--- config.mk ---
export PLATFORM = ihp-sg13g2
export DESIGN_NAME = branch_seq_ctrl
export DESIGN_NICKNAME = d
export VERILOG_FILES = /design/src/rtl/branch_seq_ctrl.sv
export SDC_FILE = /design/constraint.sdc
export NUM_CORES = 1
export LEC_CHECK = 0
export ABC_CLOCK_PERIOD_IN_PS = 1300
export BUFFER_PORTS_ARGS = -buffer_cell sg13g2_buf_2
export CAP_MARGIN = 20
export CORE_AREA = 18 18 100 103
export DETAILED_ROUTE_END_ITERATION = 12
export DIE_AREA = 0 0 118 121
export PLACE_DENSITY = 0.77
export SYNTH_ARGS = -nofsm -noshare
export SYNTH_HDL_FRONTEND = slang
export SYNTH_SLANG_ARGS = --single-unit
--- constraint.sdc ---
create_clock -name clock -period 1.3 [get_ports clock]
set_input_delay 0.26 -clock clock [delete_from_list [all_inputs] [get_ports clock]]
set_output_delay 0.26 -clock clock [all_outputs]
set_load 0.005 [all_outputs]
--- src/rtl/branch_seq_ctrl.sv ---
// Conditional-branch sequencer: walks the datapath through EVAL, PC, ADD and LOAD
// with registered strobes, and keeps a saturating count of taken branches.
module branch_seq_ctrl #(
    parameter logic [4:0] OPCODE_BR = 5'b10010,
    parameter int         CNT_W     = 16
) (
    input  logic             clock,
    input  logic             clear,
    input  logic             start,
    input  logic [31:0]      ir,
    input  logic             hold,
    input  logic             con_q,
    output logic [1:0]       cond_sel,
    output logic [3:0]       ra_sel,
    output logic             r_out,
    output logic             con_in,
    output logic             pc_out,
    output logic             y_in,
    output logic             c_out,
    output logic             alu_add,
    output logic             z_in,
    output logic             zlo_out,
    output logic             pc_in,
    output logic             busy,
    output logic             done,
    output logic             taken,
    output logic             err,
    output logic [CNT_W-1:0] taken_cnt
);

    typedef enum logic [2:0] {
        IDLE = 3'd0,
        EVAL = 3'd1,
        PC   = 3'd2,
        ADD  = 3'd3,
        LOAD = 3'd4
    } state_t;

    typedef struct packed {
        logic r_out;
        logic con_in;
        logic pc_out;
        logic y_in;
        logic c_out;
        logic alu_add;
        logic z_in;
        logic zlo_out;
        logic pc_in;
        logic done;
    } strobes_t;

    state_t            state_q, state_d;
    strobes_t          str_q, str_d;
    logic [1:0]        cond_q, cond_d;
    logic [3:0]        ra_q, ra_d;
    logic [18:0]       cimm_q, cimm_d;
    logic              busy_q, busy_d;
    logic              err_q, err_d;
    logic              taken_q, taken_d;
    logic [CNT_W-1:0]  cnt_q, cnt_d;

    // Strobes are decoded from the state being entered, so each one is a flop
    // output that is valid for the whole cycle of its phase.
    always_comb begin
        state_d = state_q;
        str_d   = str_q;
        cond_d  = cond_q;
        ra_d    = ra_q;
        cimm_d  = cimm_q;
        busy_d  = busy_q;
        err_d   = err_q;
        taken_d = taken_q;
        cnt_d   = cnt_q;

        if (!(hold && state_q != IDLE)) begin
            str_d = '0;
            err_d = 1'b0;

            case (state_q)
                IDLE: begin
                    if (start && !hold) begin
                        if (ir[31:27] == OPCODE_BR) begin
                            cond_d  = ir[20:19];
                            ra_d    = ir[26:23];
                            cimm_d  = ir[18:0];
                            state_d = EVAL;
                        end else begin
                            err_d = 1'b1;
                        end
                    end
                end
                EVAL:    state_d = PC;
                PC:      state_d = ADD;
                ADD:     state_d = LOAD;
                LOAD:    state_d = IDLE;
                default: state_d = IDLE;
            endcase

            busy_d = (state_d != IDLE);

            case (state_d)
                EVAL: begin
                    str_d.r_out  = 1'b1;
                    str_d.con_in = 1'b1;
                end
                PC: begin
                    str_d.pc_out = 1'b1;
                    str_d.y_in   = 1'b1;
                end
                ADD: begin
                    str_d.c_out   = 1'b1;
                    str_d.alu_add = 1'b1;
                    str_d.z_in    = 1'b1;
                end
                LOAD: begin
                    // CON was latched at the end of EVAL, so it is settled here.
                    str_d.zlo_out = 1'b1;
                    str_d.pc_in   = con_q;
                    str_d.done    = 1'b1;
                    taken_d       = con_q;
                    if (con_q && (cnt_q != {CNT_W{1'b1}})) begin
                        cnt_d = cnt_q + CNT_W'(1);
                    end
                end
                default: ;
            endcase
        end
    end

    always_ff @(posedge clock) begin
        if (clear) begin
            state_q <= IDLE;
            str_q   <= '0;
            cond_q  <= '0;
            ra_q    <= '0;
            cimm_q  <= '0;
            busy_q  <= 1'b0;
            err_q   <= 1'b0;
            taken_q <= 1'b0;
            cnt_q   <= '0;
        end else begin
            state_q <= state_d;
            str_q   <= str_d;
            cond_q  <= cond_d;
            ra_q    <= ra_d;
            cimm_q  <= cimm_d;
            busy_q  <= busy_d;
            err_q   <= err_d;
            taken_q <= taken_d;
            cnt_q   <= cnt_d;
        end
    end

    // The C field is kept for the datapath's sign extender; ir[22:21] is reserved.
    logic unused_bits;
    assign unused_bits = ^{ir[22:21], cimm_q};

    assign cond_sel  = cond_q;
    assign ra_sel    = ra_q;
    assign r_out     = str_q.r_out;
    assign con_in    = str_q.con_in;
    assign pc_out    = str_q.pc_out;
    assign y_in      = str_q.y_in;
    assign c_out     = str_q.c_out;
    assign alu_add   = str_q.alu_add;
    assign z_in      = str_q.z_in;
    assign zlo_out   = str_q.zlo_out;
    assign pc_in     = str_q.pc_in;
    assign done      = str_q.done;
    assign busy      = busy_q;
    assign err       = err_q;
    assign taken     = taken_q;
    assign taken_cnt = cnt_q;

endmodule
* After elaboration in Yosys (flattened, before gate mapping)
Index checks and enable logic that the tools add are counted.
** Storage, ports and cells
- Bits in registers :: 38
- Input bits :: 37
- Output and inout bits :: 35
- Word-level logic and storage cells :: 49
** Operators by class
- Add/subtract/negate cells :: 1
- Equal/unequal tests :: 9
- Multiplexer cells :: 11
- Bitwise operators :: 1
- Reductions and logical operators :: 10
** Operators with widths (count)
- adder 16 x 1 -> 16 bit (second input constant) :: 1
- != test 16 bit (second input constant) :: 1
- two-way mux 3 bit :: 5
- equality test 3 x 2 -> 1 bit (second input constant) :: 4
- one-hot mux 3 bit (4 select lines) :: 1
- equality test 3 x 1 -> 1 bit (second input constant) :: 2
- nonzero test 3 bit :: 2
- equality test 5 bit (second input constant) :: 1
- two-way mux 2 bit :: 2
- AND reduction 4 bit :: 1
- equality test 3 bit (second input constant) :: 1
- logical AND 1 bit :: 3
- zero test 3 bit :: 1
- two-way mux 1 bit :: 3
- AND reduction 3 bit :: 1
- AND reduction 2 bit :: 1
- zero test 1 bit :: 1
- inverter 1 bit :: 1

* Logic depth before layout (Yosys ltp)
Gate-level depths: netlist of run 1.
- Depth after elaboration :: 7
- Depth in mapped cells :: 6
- Depth with buffers taken out :: 4

* Worst setup path before layout of run 1
No wires, ideal clock.
- Path type :: register -> register
- From :: register cnt_q[5], in the netlist taken_cnt[5]
- To :: register cnt_q[7], in the netlist taken_cnt[7]
- Library setup time :: 0.122 ns
- Arrival :: 0.911 ns
- Required time :: 1.178 ns
- Slack :: 0.267 ns
- Cell stages (with the launch flop) :: 5
- Path buffers :: 0
- Clock period less this slack :: 1.033 ns
- Cell sequence :: dfrbpq_1 -> nand2_1 -> nor4_2 -> and3_1 -> mux2_1
** Between the ends
- Cells in the longest elaborated chain, start to end :: 3
- Elaborated cells on any way between the ends :: 4
- Classes of those cells :: 1 x add/sub; 1 x eq/ne; 2 x reduce/logical
** RTL lines
- start, declared :: line 60 : logic [CNT_W-1:0] cnt_q, cnt_d;
- start signal, assigned :: line 150 : cnt_q <= cnt_d;
- branches (longest 3 deep; another with adder 16 x 1 -> 16 bit)
Several ways; the timed one is not identified.
A chain may end at the register's enable or synchronous reset.

* Worst setup path in the final report of run 1
- From :: register cnt_q[8], in the netlist taken_cnt[8]
- To :: register cnt_q[14], in the netlist taken_cnt[14]
The elaborated chain is that of the path after synthesis.

==> results.yml, run 1 <==
run_status:
  outcome: "complete, no violations"
grt:
  grt_usage_pct: 6.38
  antenna_found_initial: 0
  grt_pass1_wl_mm: 9.81
  grt_max_degree: 9
  grt-ovfl-total: 0
  grt_pass1_vias: 1629
sta:
  fin_skew_ns: 0.00560
  drv_fanout: 0
  finalHoldViolations: 0
  max_freq_mhz: 819
  min_period_ns: 1.22
  grt_setup_unrepaired: "false"
  relSlewSlack_pct: 88.2
  finalSetupViolCount: 0
  drv_slew: 0
  worst_slew_pin_slew_ns: 0.295
  fin_setup_tns_ns: 0
  final.period_utilization_pct: 93.9
detailed_routing:
  wl_metal3_mm: 2.50
  viasPerCell: 5.65
  wl_metal2_mm: 3.61
  firstDrtPassIters: 4
  wl_per_cell_um: 21.8
  route.detailed.drc: 0
  drtIter0Drc: 75
  totalWireLength_mm: 6.35
  postRouteAntennaNets: 0
  route.vias.total: 1644
  wl_metal4_um: 245
yosys:
  yosys_warnings: 1
  synth.yosys.seq_area_share_pct: 49.9
  ys_ff_latch: 32
  synth.distinct_cells: 28
  synth_flop_cell: "dfrbpq_1"
  netlist_instances: 195
  netlist_area_mm2: 0.00314
  avgSynthCellArea_um2: 16.1
floorplanning:
  io_pins: 72
  die_y_um: 121
  die_w_um: 118
  dieArea_mm2: 0.0143
  tap_cells: 0
  core-area_mm2: 0.00679
  rows: 22
  start_util_pct: 46.3
clock_tree:
  cts_setup_buffers: 0
  clkTransAtPathRegs_ns: 0.04
  cts_resized: 0
  numClockSinks: 32
  clockBufferDepth: 2
  cts_root_buf: "buf_4"
  cts_tree: "done"
  cts-htree-levels: 3
  insertion_delay_ns: 0.22
  holdBufCountCts: 0
  cts_made_buffers: 9
layout:
  antennaDiodeCount: 0
  nNetsFinal: 330
  syn2layout_area_growth_pct: 26.2
  drive_gt1_share_pct: 22.3
  finish.instance_area_mm2: 0.00396
  final.fill_count: 384
setup_path:
  cp-end-kind: "flop"
  slowest_stage: "nand3_1"
  cp.buffers_inverters: 0
  cp.required_ns: 1.37
  worst-path-max-fanout: 6
  critPathKind: "reg2reg"
  startpoint_type: "flop"
  critical_path.top_delay_family: "simple AND/OR/NAND/NOR gates"
  cp_cell_sequence: "nand3_1 > nor3_2 > nand4_1 > a221oi_1"
  slowest_delay_ns: 0.28
  critPathArrivalTime_ns: 1.29
power:
  leakagePower_nw: 190
  vdd_drop_max_mv: 3.92
  powerDensity_mw_per_mm2: 473
place:
  hpwl_mm: 4.95
  placed_area_mm2: 0.00381
  routabilityCongestion: 0.486
  io_buffers: 50
job:
  drv_cap: 0
min_path:
  hold_path.class: "in2reg"
## path summary, 6_finish.rpt
check | startpoint | to | slack [ns] | cells after the start
worst max-delay path | taken_cnt[8]$_SDFFE_PP0P_ | taken_cnt[14]$_SDFFE_PP0P_ | 0.08 | 4
worst max register to register | taken_cnt[8]$_SDFFE_PP0P_ | taken_cnt[14]$_SDFFE_PP0P_ | 0.08 | 4
worst min register to register | taken_cnt[3]$_SDFFE_PP0P_ | taken_cnt[3]$_SDFFE_PP0P_ | 0.30 | 2
worst min-delay path | ir[24] | ra_sel[1]$_SDFFE_PP0P_ | 0.22 | 3
## worst reg2reg max path, stage delays in order, from the launching register on
cell and delay [ns]:
dfrbpq_1 0.22, nand3_1 0.28, nor3_2 0.24, nand4_1 0.16, a221oi_1 0.19
## synth_stat cells, types with 5 or more instances
master    number  share of area, %
dfrbpq_1      32                50
a21oi_1       22               6.4
nand3_1       18               5.2
o21ai_1       15               4.3
inv_1         14               2.4
buf_1         13               3.0
and2_1         9               2.6
nor2_1         9               2.1
a221oi_1       8               3.7
nor3_1         8               2.3
nand4_1        7               2.4
nand2_1        6               1.4
and3_1         5               2.0
## placed cells by master (no fill, tap or decap), types with 3 or more instances in the layout
cell / instances
a21oi_1: 22
nand2_1: 6
nand4_1: 7
buf_2: 50
inv_1: 14
nor2_1: 9
o21ai_1: 15
nor2b_1: 3
and4_1: 3
buf_4: 10
tiehi: 32
and2_1: 9
nor4_1: 3
nand3b_1: 3
and3_1: 5
nor3_1: 8
buf_1: 22
nand3_1: 18
dfrbpq_1: 32
a221oi_1: 8
## sequential cells by signal, summed over array words and instances, names as in the netlist
signal and count:
c_out 1, cond_sel 2, zlo_out 1, err 1, taken 1, taken_cnt 16
state_q 2, ra_sel 4, pc_in 1, r_out 1, pc_out 1, busy 1
## kinds of logic after synthesis
group           Yosys count  synth area share (%)
simple gates             83                  26.7
compound gates           47                  15.1
flops                    32                  49.9
buf+inv                  31                  7.51
mux                       1                 0.578
other cells               1                 0.231
## power by group
group | internal, mW | total, mW | switching, mW
Clock | 0.252 | 0.476 | 0.224
Combinational | 0.0228 | 0.0656 | 0.0427
Sequential | 1.33 | 1.33 | 0.00101
## per-stage QoR
stage | hold WS [ns] | instances | utilization (%) | power [mW] | setup WS, ns
2_1_floorplan | 0.281 | 226 | - | 1.38 | 0.267
3_3_place_gp | 0.290 | 280 | 56.2 | 1.41 | 0.144
3_5_place_dp | 0.288 | 280 | 56.2 | 1.41 | 0.132
4_1_cts | 0.205 | 289 | 58.1 | 1.89 | 0.0866
5_1_grt | 0.199 | 291 | 58.4 | 1.94 | 0.00211
6_report | 0.216 | 291 | 58.4 | 1.88 | 0.0795
## per-layer routing
layer | track usage, % | part of all wire, % | up-vias
Metal2 | 18.0 | 57 | 712
Metal4 | 0.0692 | 3.9 | 0
Metal3 | 8.84 | 39 | 48
Metal5 | 0 | 0 | -
Metal1 | - | - | 884
## layout make-up
class / count / area, µm² / share of cell area, %
flip-flops and latches: 32 / 1570 / 39.5
multi-input cells: 131 / 1330 / 33.5
repair buffers: 73 / 628 / 15.8
tie cells: 32 / 232 / 5.86
clock buffers: 9 / 131 / 3.30
inverters: 14 / 76.2 / 1.92
No activity file was read; power rests on OpenSTA's default activity.
==> run 2: changes to the inputs <==
--- a/config.mk
+++ b/config.mk
@@ -8,10 +8,10 @@
 export ABC_CLOCK_PERIOD_IN_PS = 1300
 export BUFFER_PORTS_ARGS = -buffer_cell sg13g2_buf_2
 export CAP_MARGIN = 20
-export CORE_AREA = 18 18 100 103
+export CORE_AREA = 18 18 99 102
 export DETAILED_ROUTE_END_ITERATION = 12
-export DIE_AREA = 0 0 118 121
-export PLACE_DENSITY = 0.77
+export DIE_AREA = 0 0 117 120
+export PLACE_DENSITY = 0.79
 export SYNTH_ARGS = -nofsm -noshare
 export SYNTH_HDL_FRONTEND = slang
 export SYNTH_SLANG_ARGS = --single-unit
==> run 2 against run 1 <==
Net effect:
- sequential share of layout area up 0.35 points
- final area down 0.87%
- clock-buffer cell count unchanged
- cell count down 1.4%
- worst setup slack better by 0.032 ns
- highest routed layer unchanged
- hold slack worse by 0.027 ns
- first-iteration DRC count down 31%
- fmax up 2.7%
- critical endpoint unchanged
- critical path depth unchanged
==> results.yml, run 2 (same netlist as run 1, synthesis figures left out) <==
detailed_routing:
  postRouteAntennaNets: 0
  route.vias.total: 1577
  route.detailed.drc: 0
  totalWireLength_mm: 6.11
  viasPerCell: 5.49
  wl_per_cell_um: 21.3
  firstDrtPassIters: 4
  drtIter0Drc: 52
floorplanning:
  tap_cells: 0
  io_pins: 72
  core-area_mm2: 0.00640
  start_util_pct: 49.1
  dieArea_mm2: 0.0140
  die_y_um: 120
  rows: 21
  die_w_um: 117
layout:
  drive_gt1_share_pct: 22.6
  mostFrequentLayoutCell: "buf_2"
  largest_reg_flops: 16
  antennaDiodeCount: 0
  syn2layout_area_growth_pct: 25.1
  seq_area_mm2: 0.00157
  final.fill_count: 373
  multi_input_area_mm2: 0.00133
  final_cell_mix: "buf_2, dfrbpq_1, tiehi"
  nNetsFinal: 326
setup_path:
  critPathArrivalTime_ns: 1.26
  slowest_stage: "nand3_1"
  reg2reg_depth: 4
  ff2ff_setup_slack_ns: 0.11
  startpoint_type: "flop"
  worstSetupStartpoint: "taken_cnt[8]$_SDFFE_PP0P_"
  cp.required_ns: 1.38
  cp.buffers_inverters: 0
  critical_path.top_delay_family: "simple AND/OR/NAND/NOR gates"
  cp_cell_sequence: "nand3_1 > nor3_2 > nand4_1 > a221oi_1"
  critPathKind: "reg2reg"
  slowest_delay_ns: 0.27
  cp-end-kind: "flop"
  r2r_end: "taken_cnt[14]$_SDFFE_PP0P_"
  rr_startpoint: "taken_cnt[8]$_SDFFE_PP0P_"
  worst-path-max-fanout: 6
power:
  power_mw: 1.87
  vdd_drop_max_mv: 4.21
  leakagePower_nw: 166
  powerDensity_mw_per_mm2: 476
sta:
  hold_ws_ns: 0.189
  fin_skew_ns: 0.00590
  grt_setup_unrepaired: "false"
  relSlewSlack_pct: 88.8
  max_freq_mhz: 842
  finalSetupViolCount: 0
  final.period_utilization_pct: 91.4
  worst_slew_pin_slew_ns: 0.281
  drv_slew: 0
  drv_fanout: 0
  min_period_ns: 1.19
  finalHoldViolations: 0
  fin_setup_tns_ns: 0
clock_tree:
  cts-htree-levels: 3
  clkTransAtPathRegs_ns: 0.04
  insertion_delay_ns: 0.23
  clockBufferDepth: 2
  cts_tree: "done"
  numClockSinks: 32
  cts_root_buf: "buf_4"
  cts_resized: 0
  cts_made_buffers: 9
  holdBufCountCts: 0
  cts_setup_buffers: 0
place:
  hpwl_mm: 4.97
  io_buffers: 50
  routabilityCongestion: 0.476
min_path:
  whs_endpoint: "taken_cnt[5]$_SDFFE_PP0P_"
  min_path_cells: 2
  hold_path.class: "in2reg"
  hp-start: "clear"
grt:
  grt_pass1_wl_mm: 9.81
  grt-ovfl-total: 0
  grt_max_degree: 9
  grt_pass1_vias: 1629
  antenna_found_initial: 0
  grt_usage_pct: 6.46
run_status:
  outcome: "complete, no violations"
job:
  drv_cap: 0
[run 2: cell count changes in the layout (fill, tap and decap cells not counted)]
| cell | change |
|---|---|
| buf_4 | -1 |
| buf_1 | -4 |
| buf_2 | +1 |
[run 2: how the worst max path moves through the flow]
stage / cells past startpoint / slack, ns / to
2_1_floorplan: 4 / 0.27 / taken_cnt[7]$_SDFFE_PP0P_
3_3_place_gp: 6 / 0.14 / taken_cnt[6]$_SDFFE_PP0P_
3_5_place_dp: 4 / 0.13 / taken_cnt[14]$_SDFFE_PP0P_
4_1_cts: 4 / 0.12 / taken_cnt[14]$_SDFFE_PP0P_
5_1_grt: 4 / 0.0002 / taken_cnt[14]$_SDFFE_PP0P_
6_report: 4 / 0.11 / taken_cnt[14]$_SDFFE_PP0P_
[run 2: metal layers]
layer	track usage [%]	wire length, µm	vias to the layer above
Metal1	-	-	877
Metal2	18.0	3560	665
Metal3	9.18	2440	35
Metal4	0	103	0
Metal5	0	0	-
[run 2: metrics by stage]
stage                     util, %  cell area, µm²  worst slack (ns)  instances
after global routing         61.4            3930          0.000155        287
after CTS                    61.4            3930             0.115        287
final                        61.4            3930             0.112        287
after floorplan                 -            3370             0.267        226
after detailed placement     59.4            3800             0.131        278
after global placement       59.4            3800             0.137        278
[run 2: power by group]
group	internal [mW]	total [mW]	switching (mW)
Combinational	0.0219	0.0633	0.0414
Clock	0.252	0.473	0.221
Sequential	1.33	1.33	0.00112
Total	1.61	1.87	0.263
[run 2: layout make-up]
type / count / area share, %
flip-flops and latches: 32 / 39.9
multi-input cells: 131 / 33.8
repair buffers: 69 / 15.1
tie cells: 32 / 5.91
clock buffers: 9 / 3.32
inverters: 14 / 1.94
==> run 3: changes to the inputs <==
--- a/config.mk
+++ b/config.mk
@@ -8,10 +8,10 @@
 export ABC_CLOCK_PERIOD_IN_PS = 1300
 export BUFFER_PORTS_ARGS = -buffer_cell sg13g2_buf_2
 export CAP_MARGIN = 20
-export CORE_AREA = 18 18 99 102
+export CORE_AREA = 18 18 103 106
 export DETAILED_ROUTE_END_ITERATION = 12
-export DIE_AREA = 0 0 117 120
-export PLACE_DENSITY = 0.79
+export DIE_AREA = 0 0 121 124
+export PLACE_DENSITY = 0.73
 export SYNTH_ARGS = -nofsm -noshare
 export SYNTH_HDL_FRONTEND = slang
 export SYNTH_SLANG_ARGS = --single-unit
==> run 3 against run 2 <==
Net effect:
- worst setup slack better by 0.024 ns
- critical path depth is 2 higher
- sequential cell count stayed put
- first-iteration DRC count is 79% higher
- fmax is 2.1% higher
- sequential share of layout area is 0.24 points lower
- clock power is 2% higher
- final area is 0.60% higher
==> results.yml, run 3 (same netlist as run 1, synthesis figures left out) <==
place:
  dp_slack_ns: 0.0846
  io_buffers: 50
  hpwl_mm: 5.05
  routabilityCongestion: 0.482
min_path:
  min_path_cells: 2
  whs_endpoint: "ra_sel[3]$_SDFFE_PP0P_"
  hold_path.class: "in2reg"
  hp-start: "clear"
layout:
  seq_area_mm2: 0.00157
  mostFrequentLayoutCell: "buf_2"
  multi_input_area_mm2: 0.00133
  syn2layout_area_growth_pct: 25.9
  largest_reg_flops: 16
  final_cell_mix: "buf_2, dfrbpq_1, tiehi"
  antennaDiodeCount: 0
  postLayoutCoreUtil_pct: 53.8
  drive_gt1_share_pct: 22.8
  final.fill_count: 458
  nNetsFinal: 329
clock_tree:
  holdBufCountCts: 0
  insertion_delay_ns: 0.22
  clockBufferDepth: 2
  clkTransAtPathRegs_ns: 0.04
  cts-htree-levels: 3
  cts_resized: 0
  cts_root_buf: "buf_4"
  cts_tree: "done"
  cts_made_buffers: 9
  numClockSinks: 32
detailed_routing:
  wl_per_cell_um: 21.8
  viasPerCell: 5.55
  firstDrtPassIters: 4
  postRouteAntennaNets: 0
  totalWireLength_mm: 6.32
  drtIter0Drc: 93
  route.vias.total: 1609
  route.detailed.drc: 0
sta:
  fin_setup_tns_ns: 0
  finalSetupViolCount: 0
  grt_setup_unrepaired: "false"
  min_period_ns: 1.16
  final.period_utilization_pct: 89.5
  setup_ws_ns: 0.136
  drv_fanout: 0
  hold_ws_ns: 0.193
  relSlewSlack_pct: 89.8
  fin_skew_ns: 0.00545
  max_freq_mhz: 859
  finalHoldViolations: 0
  drv_slew: 0
  worst_slew_pin_slew_ns: 0.255
power:
  swShare_pct: 14.5
  seqPwrFrac_pct: 71.0
  switchingPower_mw: 0.272
  power_mw: 1.88
  combPwrFrac_pct: 3.4
  vdd_drop_max_mv: 4.07
  p_clk_share_pct: 25.6
  powerDensity_mw_per_mm2: 476
  internal-power_mw: 1.61
  leakagePower_nw: 219
floorplanning:
  die_y_um: 124
  io_pins: 72
  die_w_um: 121
  core-area_mm2: 0.00734
  tap_cells: 0
  start_util_pct: 42.8
  rows: 23
  dieArea_mm2: 0.0150
grt:
  grt_use_metal2_pct: 16.3
  grt-ovfl-total: 0
  grt_pass1_wl_mm: 10.2
  grt_pass1_vias: 1650
  grt_use_metal4_pct: 0
  grt_usage_pct: 6.18
  busiest_layer: "Metal2"
  antenna_found_initial: 0
  grt_max_degree: 9
  metal3_usage_pct: 9.11
setup_path:
  critPathKind: "reg2reg"
  rr_startpoint: "state_q[1]$_SDFFE_PP0N_"
  slowest_delay_ns: 0.25
  cp_cell_sequence: "buf_1 > or3_1 > nor3_2 > buf_1 > nand3_1 > a21oi_1"
  cp-end-kind: "flop"
  r2r_end: "ra_sel[1]$_SDFFE_PP0P_"
  worst-path-max-fanout: 8
  startpoint_type: "flop"
  critPathArrivalTime_ns: 1.26
  slowest_stage: "dfrbpq_1"
  ff2ff_setup_slack_ns: 0.14
  cp.required_ns: 1.40
  cpMostUsedCell: "buf_1"
  reg2reg_depth: 6
job:
  drv_cap: 0
run_status:
  outcome: "complete, no violations"
[run 3: critical path, delay by kind of cell, from the launching register on]
family	cells	cell delay [ns]
AND/OR/NAND/NOR	3	0.42
buffers and inverters	2	0.29
flip-flops	1	0.25
AO/OA/AOI/OAI	1	0.09
[run 3: how the worst max path moves through the flow]
stage,end,startpoint
after detailed placement,taken_cnt[7]$_SDFFE_PP0P_,con_q
after CTS,taken_cnt[7]$_SDFFE_PP0P_,taken_cnt[5]$_SDFFE_PP0P_
after floorplan,taken_cnt[7]$_SDFFE_PP0P_,taken_cnt[5]$_SDFFE_PP0P_
after global routing,cond_sel[1]$_SDFFE_PP0P_,state_q[1]$_SDFFE_PP0N_
after global placement,taken_cnt[7]$_SDFFE_PP0P_,con_q
final,ra_sel[1]$_SDFFE_PP0P_,state_q[1]$_SDFFE_PP0N_
[run 3: area by class of cell]
class                   count  share of cell area, %
clock buffers               9                   3.30
tie cells                  32                   5.87
repair buffers             72                   15.6
multi-input cells         131                   33.6
inverters                  14                   1.93
flip-flops and latches     32                   39.7
[run 3: timing repair]
action / 4_1_cts / 5_1_grt
endpoints found under the setup margin: 0 / 1
endpoints found under the hold margin: 0 / 0
setup buffers: 0 / 1
[run 3: metal layers]
| layer | share of wire (%) | routed length, µm |
|---|---|---|
| Metal2 | 58 | 3640 |
| Metal3 | 41 | 2590 |
| Metal4 | 1.4 | 91 |
| Metal5 | 0 | 0 |
[run 3: through the flow]
step / cell area (µm²) / cells
CTS: 3940 / 289
finish: 3950 / 290
floorplan: 3370 / 226
global placement: 3810 / 280
global route: 3950 / 290
detailed placement: 3810 / 280
[run 3: power by group through the flow]
| stage | Combinational (mW) | Sequential [mW] | Clock [mW] |
|---|---|---|---|
| floorplan | 0.0343 | 1.35 | 0 |
| global placement | 0.0624 | 1.35 | 0 |
| detailed placement | 0.0632 | 1.35 | 0 |
| CTS | 0.0634 | 1.33 | 0.494 |
| global route | 0.0728 | 1.33 | 0.542 |
| finish | 0.0648 | 1.33 | 0.481 |
